## src/rtl/uart_apb_sequencer.sv

```systemverilog
// APB master that initialises a CoreUARTapb-style UART, then polls its status
// register and moves bytes between valid/ready streams and the UART data registers.
module uart_apb_sequencer #(
    parameter bit          FRAC_EN   = 1'b1,
    parameter int unsigned POLL_GAP  = 4,
    parameter bit          AUTO_INIT = 1'b1
) (
    input  logic        PCLK,
    input  logic        PRESETN,
    output logic [4:0]  M_PADDR,
    output logic        M_PSEL,
    output logic        M_PENABLE,
    output logic        M_PWRITE,
    output logic [7:0]  M_PWDATA,
    input  logic [7:0]  M_PRDATA,
    input  logic        M_PREADY,
    input  logic [12:0] cfg_baud,
    input  logic        cfg_bit8,
    input  logic        cfg_parity_en,
    input  logic        cfg_odd_n_even,
    input  logic [2:0]  cfg_frac,
    input  logic        cfg_start,
    input  logic        tx_valid,
    input  logic [7:0]  tx_data,
    output logic        tx_ready,
    output logic        rx_valid,
    output logic [7:0]  rx_data,
    input  logic        rx_ready,
    output logic        init_done,
    output logic        err_parity,
    output logic        err_overflow,
    output logic        err_framing,
    input  logic        err_clr
);

    localparam int unsigned GAP_W = (POLL_GAP > 1) ? $clog2(POLL_GAP) : 1;

    localparam logic [4:0] ADDR_TX     = 5'h00;
    localparam logic [4:0] ADDR_RX     = 5'h04;
    localparam logic [4:0] ADDR_CTRL1  = 5'h08;
    localparam logic [4:0] ADDR_CTRL2  = 5'h0C;
    localparam logic [4:0] ADDR_STATUS = 5'h10;
    localparam logic [4:0] ADDR_CTRL3  = 5'h14;

    typedef enum logic [2:0] {
        S_IDLE, S_INIT1, S_INIT2, S_INIT3, S_POLL, S_GAP, S_RDRX, S_WRTX
    } state_t;

    state_t             r_state;
    logic [GAP_W-1:0]   r_gap_cnt;
    logic               r_start_pend;
    logic               r_last_rx;
    logic [7:0]         r_tx_data;
    logic               r_tx_ready;
    logic               r_rx_valid;
    logic [7:0]         r_rx_data;
    logic               r_init_done;
    logic               r_err_parity;
    logic               r_err_overflow;
    logic               r_err_framing;
    logic [4:0]         r_paddr;
    logic               r_psel;
    logic               r_penable;
    logic               r_pwrite;
    logic [7:0]         r_pwdata;

    logic               w_xfer_done;
    logic               w_poll_done;
    logic               w_reinit;
    logic               w_rx_elig;
    logic               w_tx_elig;
    logic               w_advance;
    state_t             w_next;
    logic [4:0]         w_paddr;
    logic               w_pwrite;
    logic [7:0]         w_pwdata;

    assign M_PADDR      = r_paddr;
    assign M_PSEL       = r_psel;
    assign M_PENABLE    = r_penable;
    assign M_PWRITE     = r_pwrite;
    assign M_PWDATA     = r_pwdata;
    assign tx_ready     = r_tx_ready;
    assign rx_valid     = r_rx_valid;
    assign rx_data      = r_rx_data;
    assign init_done    = r_init_done;
    assign err_parity   = r_err_parity;
    assign err_overflow = r_err_overflow;
    assign err_framing  = r_err_framing;

    // Next-state decision; only evaluated when the current step finishes.
    always_comb begin
        w_xfer_done = r_penable && M_PREADY;
        w_poll_done = (r_state == S_POLL) && w_xfer_done;
        w_reinit    = cfg_start || r_start_pend;
        w_rx_elig   = M_PRDATA[1] && !r_rx_valid;
        w_tx_elig   = M_PRDATA[0] && !r_tx_ready;
        w_advance   = 1'b0;
        w_next      = r_state;
        case (r_state)
            S_IDLE: begin
                if (AUTO_INIT || cfg_start) begin
                    w_advance = 1'b1;
                    w_next    = S_INIT1;
                end
            end
            S_INIT1: begin
                w_advance = w_xfer_done;
                w_next    = S_INIT2;
            end
            S_INIT2: begin
                w_advance = w_xfer_done;
                w_next    = FRAC_EN ? S_INIT3 : S_POLL;
            end
            S_INIT3, S_RDRX, S_WRTX: begin
                w_advance = w_xfer_done;
                w_next    = S_POLL;
            end
            S_POLL: begin
                w_advance = w_xfer_done;
                if (w_rx_elig && (!w_tx_elig || !r_last_rx)) w_next = S_RDRX;
                else if (w_tx_elig)                          w_next = S_WRTX;
                else if (POLL_GAP == 0)                      w_next = S_POLL;
                else                                         w_next = S_GAP;
            end
            S_GAP: begin
                w_advance = (r_gap_cnt == '0) || w_reinit;
                w_next    = S_POLL;
            end
            default: ;
        endcase
        // A pending re-init is honoured only at a step boundary, so no transfer is cut short.
        if (w_advance && w_reinit && (r_state != S_IDLE)) w_next = S_INIT1;

        w_paddr  = r_paddr;
        w_pwrite = r_pwrite;
        w_pwdata = r_pwdata;
        case (w_next)
            S_INIT1: begin
                w_paddr = ADDR_CTRL1;  w_pwrite = 1'b1; w_pwdata = cfg_baud[7:0];
            end
            S_INIT2: begin
                w_paddr  = ADDR_CTRL2; w_pwrite = 1'b1;
                w_pwdata = {cfg_baud[12:8], cfg_odd_n_even, cfg_parity_en, cfg_bit8};
            end
            S_INIT3: begin
                w_paddr = ADDR_CTRL3;  w_pwrite = 1'b1; w_pwdata = {5'b0, cfg_frac};
            end
            S_POLL:  begin w_paddr = ADDR_STATUS; w_pwrite = 1'b0; end
            S_RDRX:  begin w_paddr = ADDR_RX;     w_pwrite = 1'b0; end
            S_WRTX:  begin w_paddr = ADDR_TX;     w_pwrite = 1'b1; w_pwdata = r_tx_data; end
            default: ;
        endcase
    end

    always_ff @(posedge PCLK or negedge PRESETN) begin
        if (!PRESETN) begin
            r_state        <= S_IDLE;
            r_gap_cnt      <= '0;
            r_start_pend   <= 1'b0;
            r_last_rx      <= 1'b0;
            r_tx_data      <= 8'h00;
            r_tx_ready     <= 1'b1;
            r_rx_valid     <= 1'b0;
            r_rx_data      <= 8'h00;
            r_init_done    <= 1'b0;
            r_err_parity   <= 1'b0;
            r_err_overflow <= 1'b0;
            r_err_framing  <= 1'b0;
            r_paddr        <= 5'h00;
            r_psel         <= 1'b0;
            r_penable      <= 1'b0;
            r_pwrite       <= 1'b0;
            r_pwdata       <= 8'h00;
        end else begin
            if (tx_valid && r_tx_ready) begin
                r_tx_ready <= 1'b0;
                r_tx_data  <= tx_data;
            end
            if (r_rx_valid && rx_ready) r_rx_valid <= 1'b0;

            // Sticky errors: a status read setting a flag beats a same-cycle clear.
            r_err_parity   <= (r_err_parity   && !err_clr) || (w_poll_done && M_PRDATA[2]);
            r_err_overflow <= (r_err_overflow && !err_clr) || (w_poll_done && M_PRDATA[3]);
            r_err_framing  <= (r_err_framing  && !err_clr) || (w_poll_done && M_PRDATA[4]);

            if (cfg_start && (r_state != S_IDLE)) r_start_pend <= 1'b1;
            if (r_psel && !r_penable) r_penable <= 1'b1;
            if ((r_state == S_GAP) && (r_gap_cnt != '0)) r_gap_cnt <= r_gap_cnt - GAP_W'(1);

            if (w_advance) begin
                r_state <= w_next;
                if (w_next == S_GAP) begin
                    r_psel    <= 1'b0;
                    r_penable <= 1'b0;
                    r_gap_cnt <= GAP_W'(POLL_GAP - 1);
                end else begin
                    r_psel    <= 1'b1;
                    r_penable <= 1'b0;
                    r_paddr   <= w_paddr;
                    r_pwrite  <= w_pwrite;
                    r_pwdata  <= w_pwdata;
                end
                if (w_next == S_INIT1) begin
                    r_init_done  <= 1'b0;
                    r_start_pend <= 1'b0;
                end
                if ((w_next == S_POLL) && ((r_state == S_INIT2) || (r_state == S_INIT3)))
                    r_init_done <= 1'b1;
                if (r_state == S_RDRX) begin
                    r_rx_valid <= 1'b1;
                    r_rx_data  <= M_PRDATA;
                    r_last_rx  <= 1'b1;
                end
                if (r_state == S_WRTX) begin
                    r_tx_ready <= 1'b1;
                    r_last_rx  <= 1'b0;
                end
            end
        end
    end

endmodule

```

## config.mk

```make
export PLATFORM = asap7
export DESIGN_NAME = uart_apb_sequencer
export DESIGN_NICKNAME = d
export VERILOG_FILES = /design/src/rtl/uart_apb_sequencer.sv
export SDC_FILE = /design/constraint.sdc
export NUM_CORES = 1
export LEC_CHECK = 0
export BUFFER_PORTS_ARGS = -buffer_cell BUFx2_ASAP7_75t_R
export CORE_MARGIN = 1
export CORE_UTILIZATION = 30
export CORNER = BC
export DETAILED_ROUTE_END_ITERATION = 7
export GPL_TIMING_DRIVEN = 0
export PLACE_DENSITY = 0.56
export SLEW_MARGIN = 0
export SYNTH_ARGS = -nofsm -noshare
export SYNTH_HDL_FRONTEND = slang
export SYNTH_SLANG_ARGS = --single-unit
```

## constraint.sdc

```tcl
# times in ps, capacitances in fF
create_clock -name PCLK -period 400 [get_ports PCLK]
set_input_delay 40 -clock PCLK [delete_from_list [all_inputs] [get_ports PCLK]]
set_output_delay 40 -clock PCLK [all_outputs]
set_load 5 [all_outputs]
```

==> Word-level counts from Yosys, hierarchy flattened <==
Index checks and enable logic that the tools add are counted.
{ "op_classes": {"n_eq_ne": 14, "n_addsub": 1, "bitwise": 1, "n_mux": 27, "n_reduce_logical": 52} }
{ "ops": {"columns": ["op", "n"], "rows": [
  ["$pmux 8 s4", 1],
  ["$pmux 5 s6", 1],
  ["$eq 3x3->1 const B", 8],
  ["$logic_and 1x1->1", 19],
  ["$mux 1", 16],
  ["$pmux 3 s5", 1],
  ["$eq 3x2->1 const B", 4],
  ["$mux 2", 5],
  ["$reduce_bool 2->1", 5],
  ["$reduce_and 3->1", 3],
  ["$reduce_or 4->1", 2],
  ["$logic_or 1x1->1", 7],
  ["$eq 3x1->1 const B", 2],
  ["$logic_not 1->1", 6],
  ["$reduce_and 2->1", 3],
  ["$reduce_bool 6->1", 1],
  ["$reduce_or 6->1", 1],
  ["$reduce_bool 4->1", 1],
  ["$logic_not 3->1", 1],
  ["$mux 3", 1],
  ["$pmux 1 s3", 1],
  ["$reduce_bool 3->1", 1],
  ["$logic_not 2->1", 1],
  ["$pmux 1 s2", 1],
  ["3 further kinds", 3]
]} }
{ "word_totals": {"out_inout_bits": 30, "inputBits": 42, "regBits": 45} }

==> Longest topological paths before layout <==
Gate-level depths: netlist of the first run.
{ "depth": {"ltp_word": 12, "mapped_depth": 8, "depth_no_buf": 6} }

==> Least setup slack after synthesis of the first run <==
No wires, ideal clock.
{ "synth_timing": {"kind": "flip-flop to flip-flop", "startpoint": "register r_state[1]", "endpoint": "register r_pwdata[0] (netlist: M_PWDATA[0])", "setup_ps": 14.7, "setup_slack_ps": 189.7, "arrival_time_ps": 195.6, "stages_incl_launch_ff": 8, "path_cell_list": "DFFASRHQNx1 > INVx3 > OR3x2 > AO221x2 > BUFx6f > NAND2x2 > AO221x1 > OA31x2"} }
{ "synth_via": {"elab_chain_len": 9} }
{ "synth_rtl": {"columns": ["item", "line", "text"], "rows": [
  ["start: declaration", "49", "state_t r_state;"],
  ["start signal: assignment", "192", "r_state <= w_next;"],
  ["$eq 3x3->1 (tied with other cells)", "100", "case (r_state)"],
  ["$reduce_or 6->1 (no line)", null, null],
  ["$pmux 1 s3", "100", null],
  ["$logic_and 1x1->1 (2 in series)", "133", "if (w_advance && w_reinit && (r_state != S_IDLE)) w_next = S_INIT1;"],
  ["$mux 3", "133", null],
  ["$eq 3x1->1 (tied with other cells)", "138", "case (w_next)"],
  ["$reduce_bool 4->1 (no line) / $not 1->1 (equally long branches)", null, null],
  ["$reduce_and 3->1 (no line)", null, null],
  ["end signal: assignment", "202", "r_pwdata <= w_pwdata;"],
  ["end: declaration", "65", "logic [7:0] r_pwdata;"]
]} }
Parallel ways exist; a longest one is shown, timed or not.
A chain may end at the register's enable or synchronous reset.

==> Worst setup path after layout of the first run <==
Same ends and word-level chain as after synthesis.

==> run summary, run 1 <==
Crit path kind: flip-flop to flip-flop
Synth Register Bits: 43
Min-Delay Path Class: input pin to flip-flop
CP required: 433 ps
Clk sinks: 43
Cell Area, Synth: 36.26 sq um
Worst relative slew slack: 0.5343
Leak pwr: 21.96 nW
Total grt overflow: 0
Clk Tree Root Cell: BUFx4
GRT Util Overall: 0.05800
Maxcap violations: 0
Pwr Total: 1.111 mW
Largest cells by area after synthesis: DFFASRHQNx1 45%, INVx1 5.5%, AO21x1 4.6%, OA21x2 4.5%, AO221x1 3.6%
Post-detailed-route count of antenna-violating nets: 0
Mapped Cells: 253
Commonest non-fill, non-tap cell in the layout: BUFx2
Die width: 12.99 um
Max stage delay cell, worst path: DFFASRHQNx1
Placed Cells: 445
I/O pins: 72
Worst Path Arrival: 264 ps
Layout area overhead: 28.23%
PortBufs: 69
CTS Buf Count: 5
Drt total wl: 789 um
Nets: 415
DR iter-0 viols: 72
# rows: 40
Worst Tran Pin Value: 149.0 ps
Worst Setup End Kind: flip-flop
Non-filler cells, final: 454
CP Max Fanout: 10
Post-synth top area cell: DFFASRHQNx1
Share of post-route cells with drive strength above 1: 0.3930
Largest net degree at the start of global routing: 44
DR pass1 iterations: 4
Die Height: 12.99 um
Max IR drop VDD: 0.007557 V
Synth top area share: 0.4495
Worst stage delay on the critical path: 65 ps
Antenna fix cells: 0
Final setup violation count: 0
Wire per inst: 1.738 um
Status: finished, final reports clean
Sequential element share of the synthesized area: 0.4495
Final Hold Viols: 0
Max-slew violation count: 0
Final worst path period share: 0.5790
Sequence of cells on the critical path: INVx3, OR3x2, AO221x2, BUFx6f, NAND2x2, AO221x1, OA31x2
TritonCTS clock tree: done
Vias in the first global route: 2600
Yosys Warn Count: 1
Clock skew: 3.034 ps
Post-detailed-route via-to-cell ratio: 5.850
Post-CTS Setup Repair Bufs: 0
Initial Util: 0.3063
Core area: 118.4 sq um
Via count: 2656
Buf/Inv on CP: 2
Setup TNS Final: 0 ps
Global-route wire length before repair: 1250 um
Clk slew on worst S/H paths: 20 ps
Most frequent cells in the layout: 75 x BUFx2, 46 x INVx1, 43 x DFFASRHQNx1, 43 x TIEHIx1, 19 x AO21x1
DRC: 0
Placer Congestion: 0.5416
Min Tclk post-route: 231.6 ps
Post-synth cell types: 37
Unrepaired setup endpoints after global routing: false
Clk Latency, worst-skew pair: 44 ps
Post-DP HPWL: 623.4 um
PD cells: 23890 mW/mm^2
Max Freq: 4.318 GHz
Clk buf depth: 2
Worst path top cell family by delay: compound AO/OA/AOI/OAI gates
CP Launch Type: flip-flop
Die area: 168.8 sq um
H-tree depth: 2
Avg Inst Size Synth: 0.1433 sq um
[per-stage QoR]
stage | area [sq um] | util | setup WS (ps) | hold slack [ps]
2_1_floorplan | 38.14 | - | 189.7 | 14.21
3_3_place_gp | 45.50 | 0.3844 | 172.0 | 37.67
3_5_place_dp | 45.50 | 0.3844 | 172.7 | 38.41
4_1_cts | 46.50 | 0.3927 | 170.6 | 0.5175
5_1_grt | 46.50 | 0.3927 | 163.5 | 0.2079
6_report | 46.50 | 0.3927 | 168.4 | 1.332
[logic make-up (layout without fill, tap and decap cells)]
| kind of cell | after synthesis | count (layout) | share of synthesized area |
|---|---|---|---|
| buf+inv | 62 | 140 | 0.09369 |
| flops | 43 | 43 | 0.4495 |
| simple gates | 70 | 70 | 0.1838 |
| compound gates | 76 | 76 | 0.2706 |
| other cells | 2 | 45 | 0.002413 |
[synthesized netlist by cell type]
cell / instances
AND2x2: 12
AND3x1: 11
AND3x2: 1
AND4x1: 10
AND5x2: 1
AO211x2: 2
AO21x1: 19
AO221x1: 9
AO221x2: 1
AO22x1: 1
AO31x2: 5
AO32x1: 4
AOI21x1: 2
AOI22x1: 1
BUFx2: 5
BUFx3: 4
BUFx4f: 1
BUFx6f: 2
DFFASRHQNx1: 43
INVx1: 46
INVx2: 2
INVx3: 2
NAND2x1: 15
NAND2x2: 2
NOR2x1: 8
OA211x2: 1
OA21x2: 16
OA22x2: 5
OA31x2: 3
OAI21x1: 3
OAI22x1: 4
OR2x2: 1
OR3x1: 5
OR3x2: 3
OR4x1: 1
TIEHIx1: 1
TIELOx1: 1
[power breakdown]
part           internal, mW  switching (mW)  total (mW)
logic                 0.322           0.367       0.690
clock network        0.0501          0.0583       0.108
registers             0.266          0.0470       0.313
[worst paths after layout]
kind | startpoint | to | slack, ps | cells past startpoint
min | tx_valid | tx_ready | 1 | 2
max in group asynchronous | PRESETN | tx_ready | 326 | 1
max | r_state[1] | M_PWDATA[0] | 168 | 7
min reg2reg | err_framing | err_framing | 38 | 1
min in group asynchronous | PRESETN | rx_data[6] | 19 | 1
max reg2reg | r_state[1] | M_PWDATA[0] | 168 | 7
[state kept, by name (all words and copies together) (netlist names), 2 cells and up]
signal and flops:
M_PWDATA 8, r_gap_cnt 2, M_PADDR 3, r_tx_data 8
r_state 3, rx_data 8
[per-layer routing]
metal | vias up | GRT usage | wire length (um)
M1 | 1060 | - | -
M2 | 1407 | 0.1310 | 316
M3 | 152 | 0.1114 | 368
M4 | 37 | 0.02608 | 73
M5 | 0 | 0.01681 | 31
M6 | 0 | 0 | 0
M7 | - | 0 | 0
[timing repair]
item / CTS / global route
gates resized for setup: 0 / 0
hold buffers: 1 / 0
endpoints found under the hold margin: 1 / 0
[area by class of cell]
type / instances / area (sq um)
buffer: 12 / 1.123
clock buffer: 6 / 0.7436
clock inverter: 2 / 0.1750
fill: 624 / 71.89
inverter: 50 / 2.274
multi-input combinational: 146 / 16.48
sequential: 43 / 16.30
tap: 80 / 2.333
tie: 45 / 1.968
timing repair buffer: 70 / 5.103
(Power assumes the default switching activity.)
==> inputs of run 2 (changes only) <==
ABC_AREA = 1   (was default)
PLACE_DENSITY = 0.57   (was 0.56)
clock period = 210 ps   (was 400 ps; I/O delays follow)
==> run 2 against run 1 <==
The run now ends with hold timing, setup timing unresolved. Power decreased by 55%. Die area fell by 0.14%. Synthesized cell count increased by 4.3%. Sequential power down 25%. Wire length decreased by 4.4%. Worst hold slack worse by 4.7 ps. Non-clock buffer count rose by 49. Cell count up 14%. Clock skew decreased by 0.39 ps. First-iteration DRC count fell by 29%. Critical path type unchanged. Largest power group is now registers.
==> run summary, run 2 <==
Share of post-route cells with drive strength above 1: 0.4146
Nets: 480
Wire per inst: 1.453 um
Post-DP Area: 45.50 sq um
I/O pins: 72
Failing checks: hold timing, setup timing
Total grt overflow: 0
Die area: 168.6 sq um
Largest family of logic cells by synthesized area: simple AND/OR/NAND/NOR gates
Post-detailed-route count of antenna-violating nets: 0
Adder-cell area share of the yosys netlist: 0
Leak pwr: 30.78 nW
Clk slew on worst S/H paths: 19 ps
Hold WS: -3.327 ps
Global-route wire length before repair: 1239 um
Clk buf depth: 2
Crit path launch: r_state[0]
Initial Util: 0.3073
XOR/XNOR share of the synthesized area: 0
Clk Tree Root Cell: BUFx4
Sequential share of power: 0.465
Synth top area share: 0.4503
Yosys Warn Count: 1
DRC: 0
Commonest non-fill, non-tap cell in the layout: BUFx2
Antenna fix cells: 0
Most frequent cells in the layout: 104 x BUFx2, 50 x INVx1, 43 x DFFASRHQNx1, 43 x TIEHIx1, 27 x OAI21x1
R2R depth: 12
Max IR drop VDD: 0.004407 V
Top-count cell post-synth: INVx1
Sequential element share of the synthesized area: 0.4503
Post-synth cell types: 28
Clk sinks: 43
Main flop type after synthesis: DFFASRHQNx1
Cell Area, Synth: 36.20 sq um
Final core utilization: 0.4392
CP Launch Type: flip-flop
Largest cells by area after synthesis: DFFASRHQNx1 45%, OAI21x1 8.7%, NOR2x1 7.2%, INVx1 6.4%, NAND2x1 6.0%
Compound-cell area share of the yosys netlist: 0.2006
Multi-input logic area: 16.84 sq um
Min Tclk post-route: 228.5 ps
R2r startpoint: r_state[0]
CTS Buf Count: 5
Ys async rst share: 1.000
Die Height: 12.99 um
Final Instance Area: 51.74 sq um
Mapped Cells: 264
Critical Path End: M_PWDATA[5]
PortBufs: 69
PD cells: 9763 mW/mm^2
# rows: 40
Worst relative slew slack: 0.5009
Post-synth top area cell: DFFASRHQNx1
Clk Latency, worst-skew pair: 43 ps
Crit path kind: flip-flop to flip-flop
Via count: 2806
Clock Power Share: 0.348
Final setup margin: -18.54 ps
Worst Tran Pin Value: 159.7 ps
H-tree depth: 2
Max Freq: 4.376 GHz
Die width: 12.99 um
Dpl ws: -68.88 ps
Final setup violation count: 15
Placer Congestion: 0.5377
FF-to-FF setup slack: -19 ps
Worst Path Arrival: 259 ps
Min-Delay Path Class: input pin to async pin
Final Hold Viols: 2
R2R Path End: M_PWDATA[5]
Post-DP HPWL: 570.6 um
Post-detailed-route via-to-cell ratio: 5.407
GRT Util Overall: 0.05725
Top cells by count, synth: 53 x INVx1, 43 x DFFASRHQNx1, 30 x NOR2x1
Unrepaired setup endpoints after global routing: true
TritonCTS clock tree: done
CP required: 241 ps
Combinational power share: 0.187
Post-synthesis simple-gate area fraction: 0.2493
Switching part of the total power: 0.3249
Worst Setup End Kind: flip-flop
Largest net degree at the start of global routing: 44
Synth Register Bits: 43
Vias in the first global route: 2842
Status: finished, violations left
DR iter-0 viols: 51
DR pass1 iterations: 3
Setup TNS Final: -192.3 ps
Maxcap violations: 0
Final worst path period share: 1.088
Clock skew: 2.646 ps
P_int: 0.3410 mW
Drt total wl: 754 um
CP Max Fanout: 8
Avg Inst Size Synth: 0.1371 sq um
Layout area overhead: 42.93%
Psw: 0.1641 mW
Filler cell count: 636
Flip-flop and latch area: 16.30 sq um
Max-slew violation count: 0
Core area: 117.8 sq um
==> run 2: cell count changes after synthesis, moves of 8 or more <==
| cell | before | now |
|---|---|---|
| AND2x2 | 12 | 3 |
| AND3x1 | 11 | 3 |
| AO221x1 | 9 | 0 |
| NAND2x1 | 15 | 25 |
| NOR2x1 | 8 | 30 |
| OAI21x1 | 3 | 27 |
==> run 2: worst max-delay path, stage by stage (launching register included) <==
cell and delay (ps):
DFFASRHQNx1 44, BUFx6f 19, INVx5 8, NAND2x1 8, OAI21x1 17, AOI21x1 23, NOR2x2 20, BUFx6f 16
OAI21x1 8, BUFx6f 18, OAI21x1 12, OAI21x1 10, OAI21x1 6
==> run 2: cells by family after synthesis <==
group,after synthesis
and+or+nand+nor,84
buffers and inverters,68
AOI/OAI and AO/OA,67
DFF,43
other,2
==> run 2: final cells by class <==
cell class / instances / share of cell area
buffer: 6 / 0.01212
multi-input combinational: 151 / 0.3254
clock buffer: 5 / 0.009862
tie: 45 / 0.03804
tap: 80 / 0.04508
timing repair buffer: 125 / 0.1919
sequential: 43 / 0.3150
inverter: 61 / 0.05804
clock inverter: 3 / 0.004508
==> run 2: power groups by stage <==
stage | Clock, mW | Sequential, mW | Combinational, mW
after floorplan | 0 | 0.241 | 0.0454
after global placement | 0 | 0.242 | 0.0737
after detailed placement | 0 | 0.242 | 0.0739
after CTS | 0.181 | 0.235 | 0.0914
after global routing | 0.188 | 0.235 | 0.0996
final | 0.176 | 0.235 | 0.0946
==> run 2: worst min path at each step <==
stage                     slack [ps]        start           end
after floorplan                   -5      PRESETN      tx_ready
after global placement            31     tx_valid      tx_ready
after detailed placement          31     tx_valid      tx_ready
after CTS                       0.06   tx_data[5]  r_tx_data[5]
after global routing             0.2  M_PRDATA[7]    rx_data[7]
final                             -3      PRESETN   err_framing
==> run 2: what timing repair did <==
action | in CTS | in global routing
setup buffers | 19 | 4
pin swaps | 11 | 7
resized for setup | 18 | 9
setup endpoints to repair | 27 | 25
gates cloned | 0 | 1
endpoints found under the hold margin | 22 | 6
hold buffers | 26 | 6
==> run 2: per-layer routing <==
metal / GRT usage / wire length (um) / vias to the layer above / part of all wire
M3: 0.1162 / 370 / 141 / 0.49
M4: 0.01986 / 54 / 51 / 0.072
M2: 0.1207 / 284 / 1494 / 0.38
M6: 0 / 0 / 0 / 0
M7: 0 / 0 / - / 0
M5: 0.02397 / 44 / 0 / 0.058
M1: - / - / 1120 / -
==> run 2: through the flow <==
stage          total power, mW  instances
6_report                0.5052        519
5_1_grt                 0.5230        519
4_1_cts                 0.5073        509
3_5_place_dp            0.3161        456
3_3_place_gp            0.3158        456
2_1_floorplan           0.2866        307
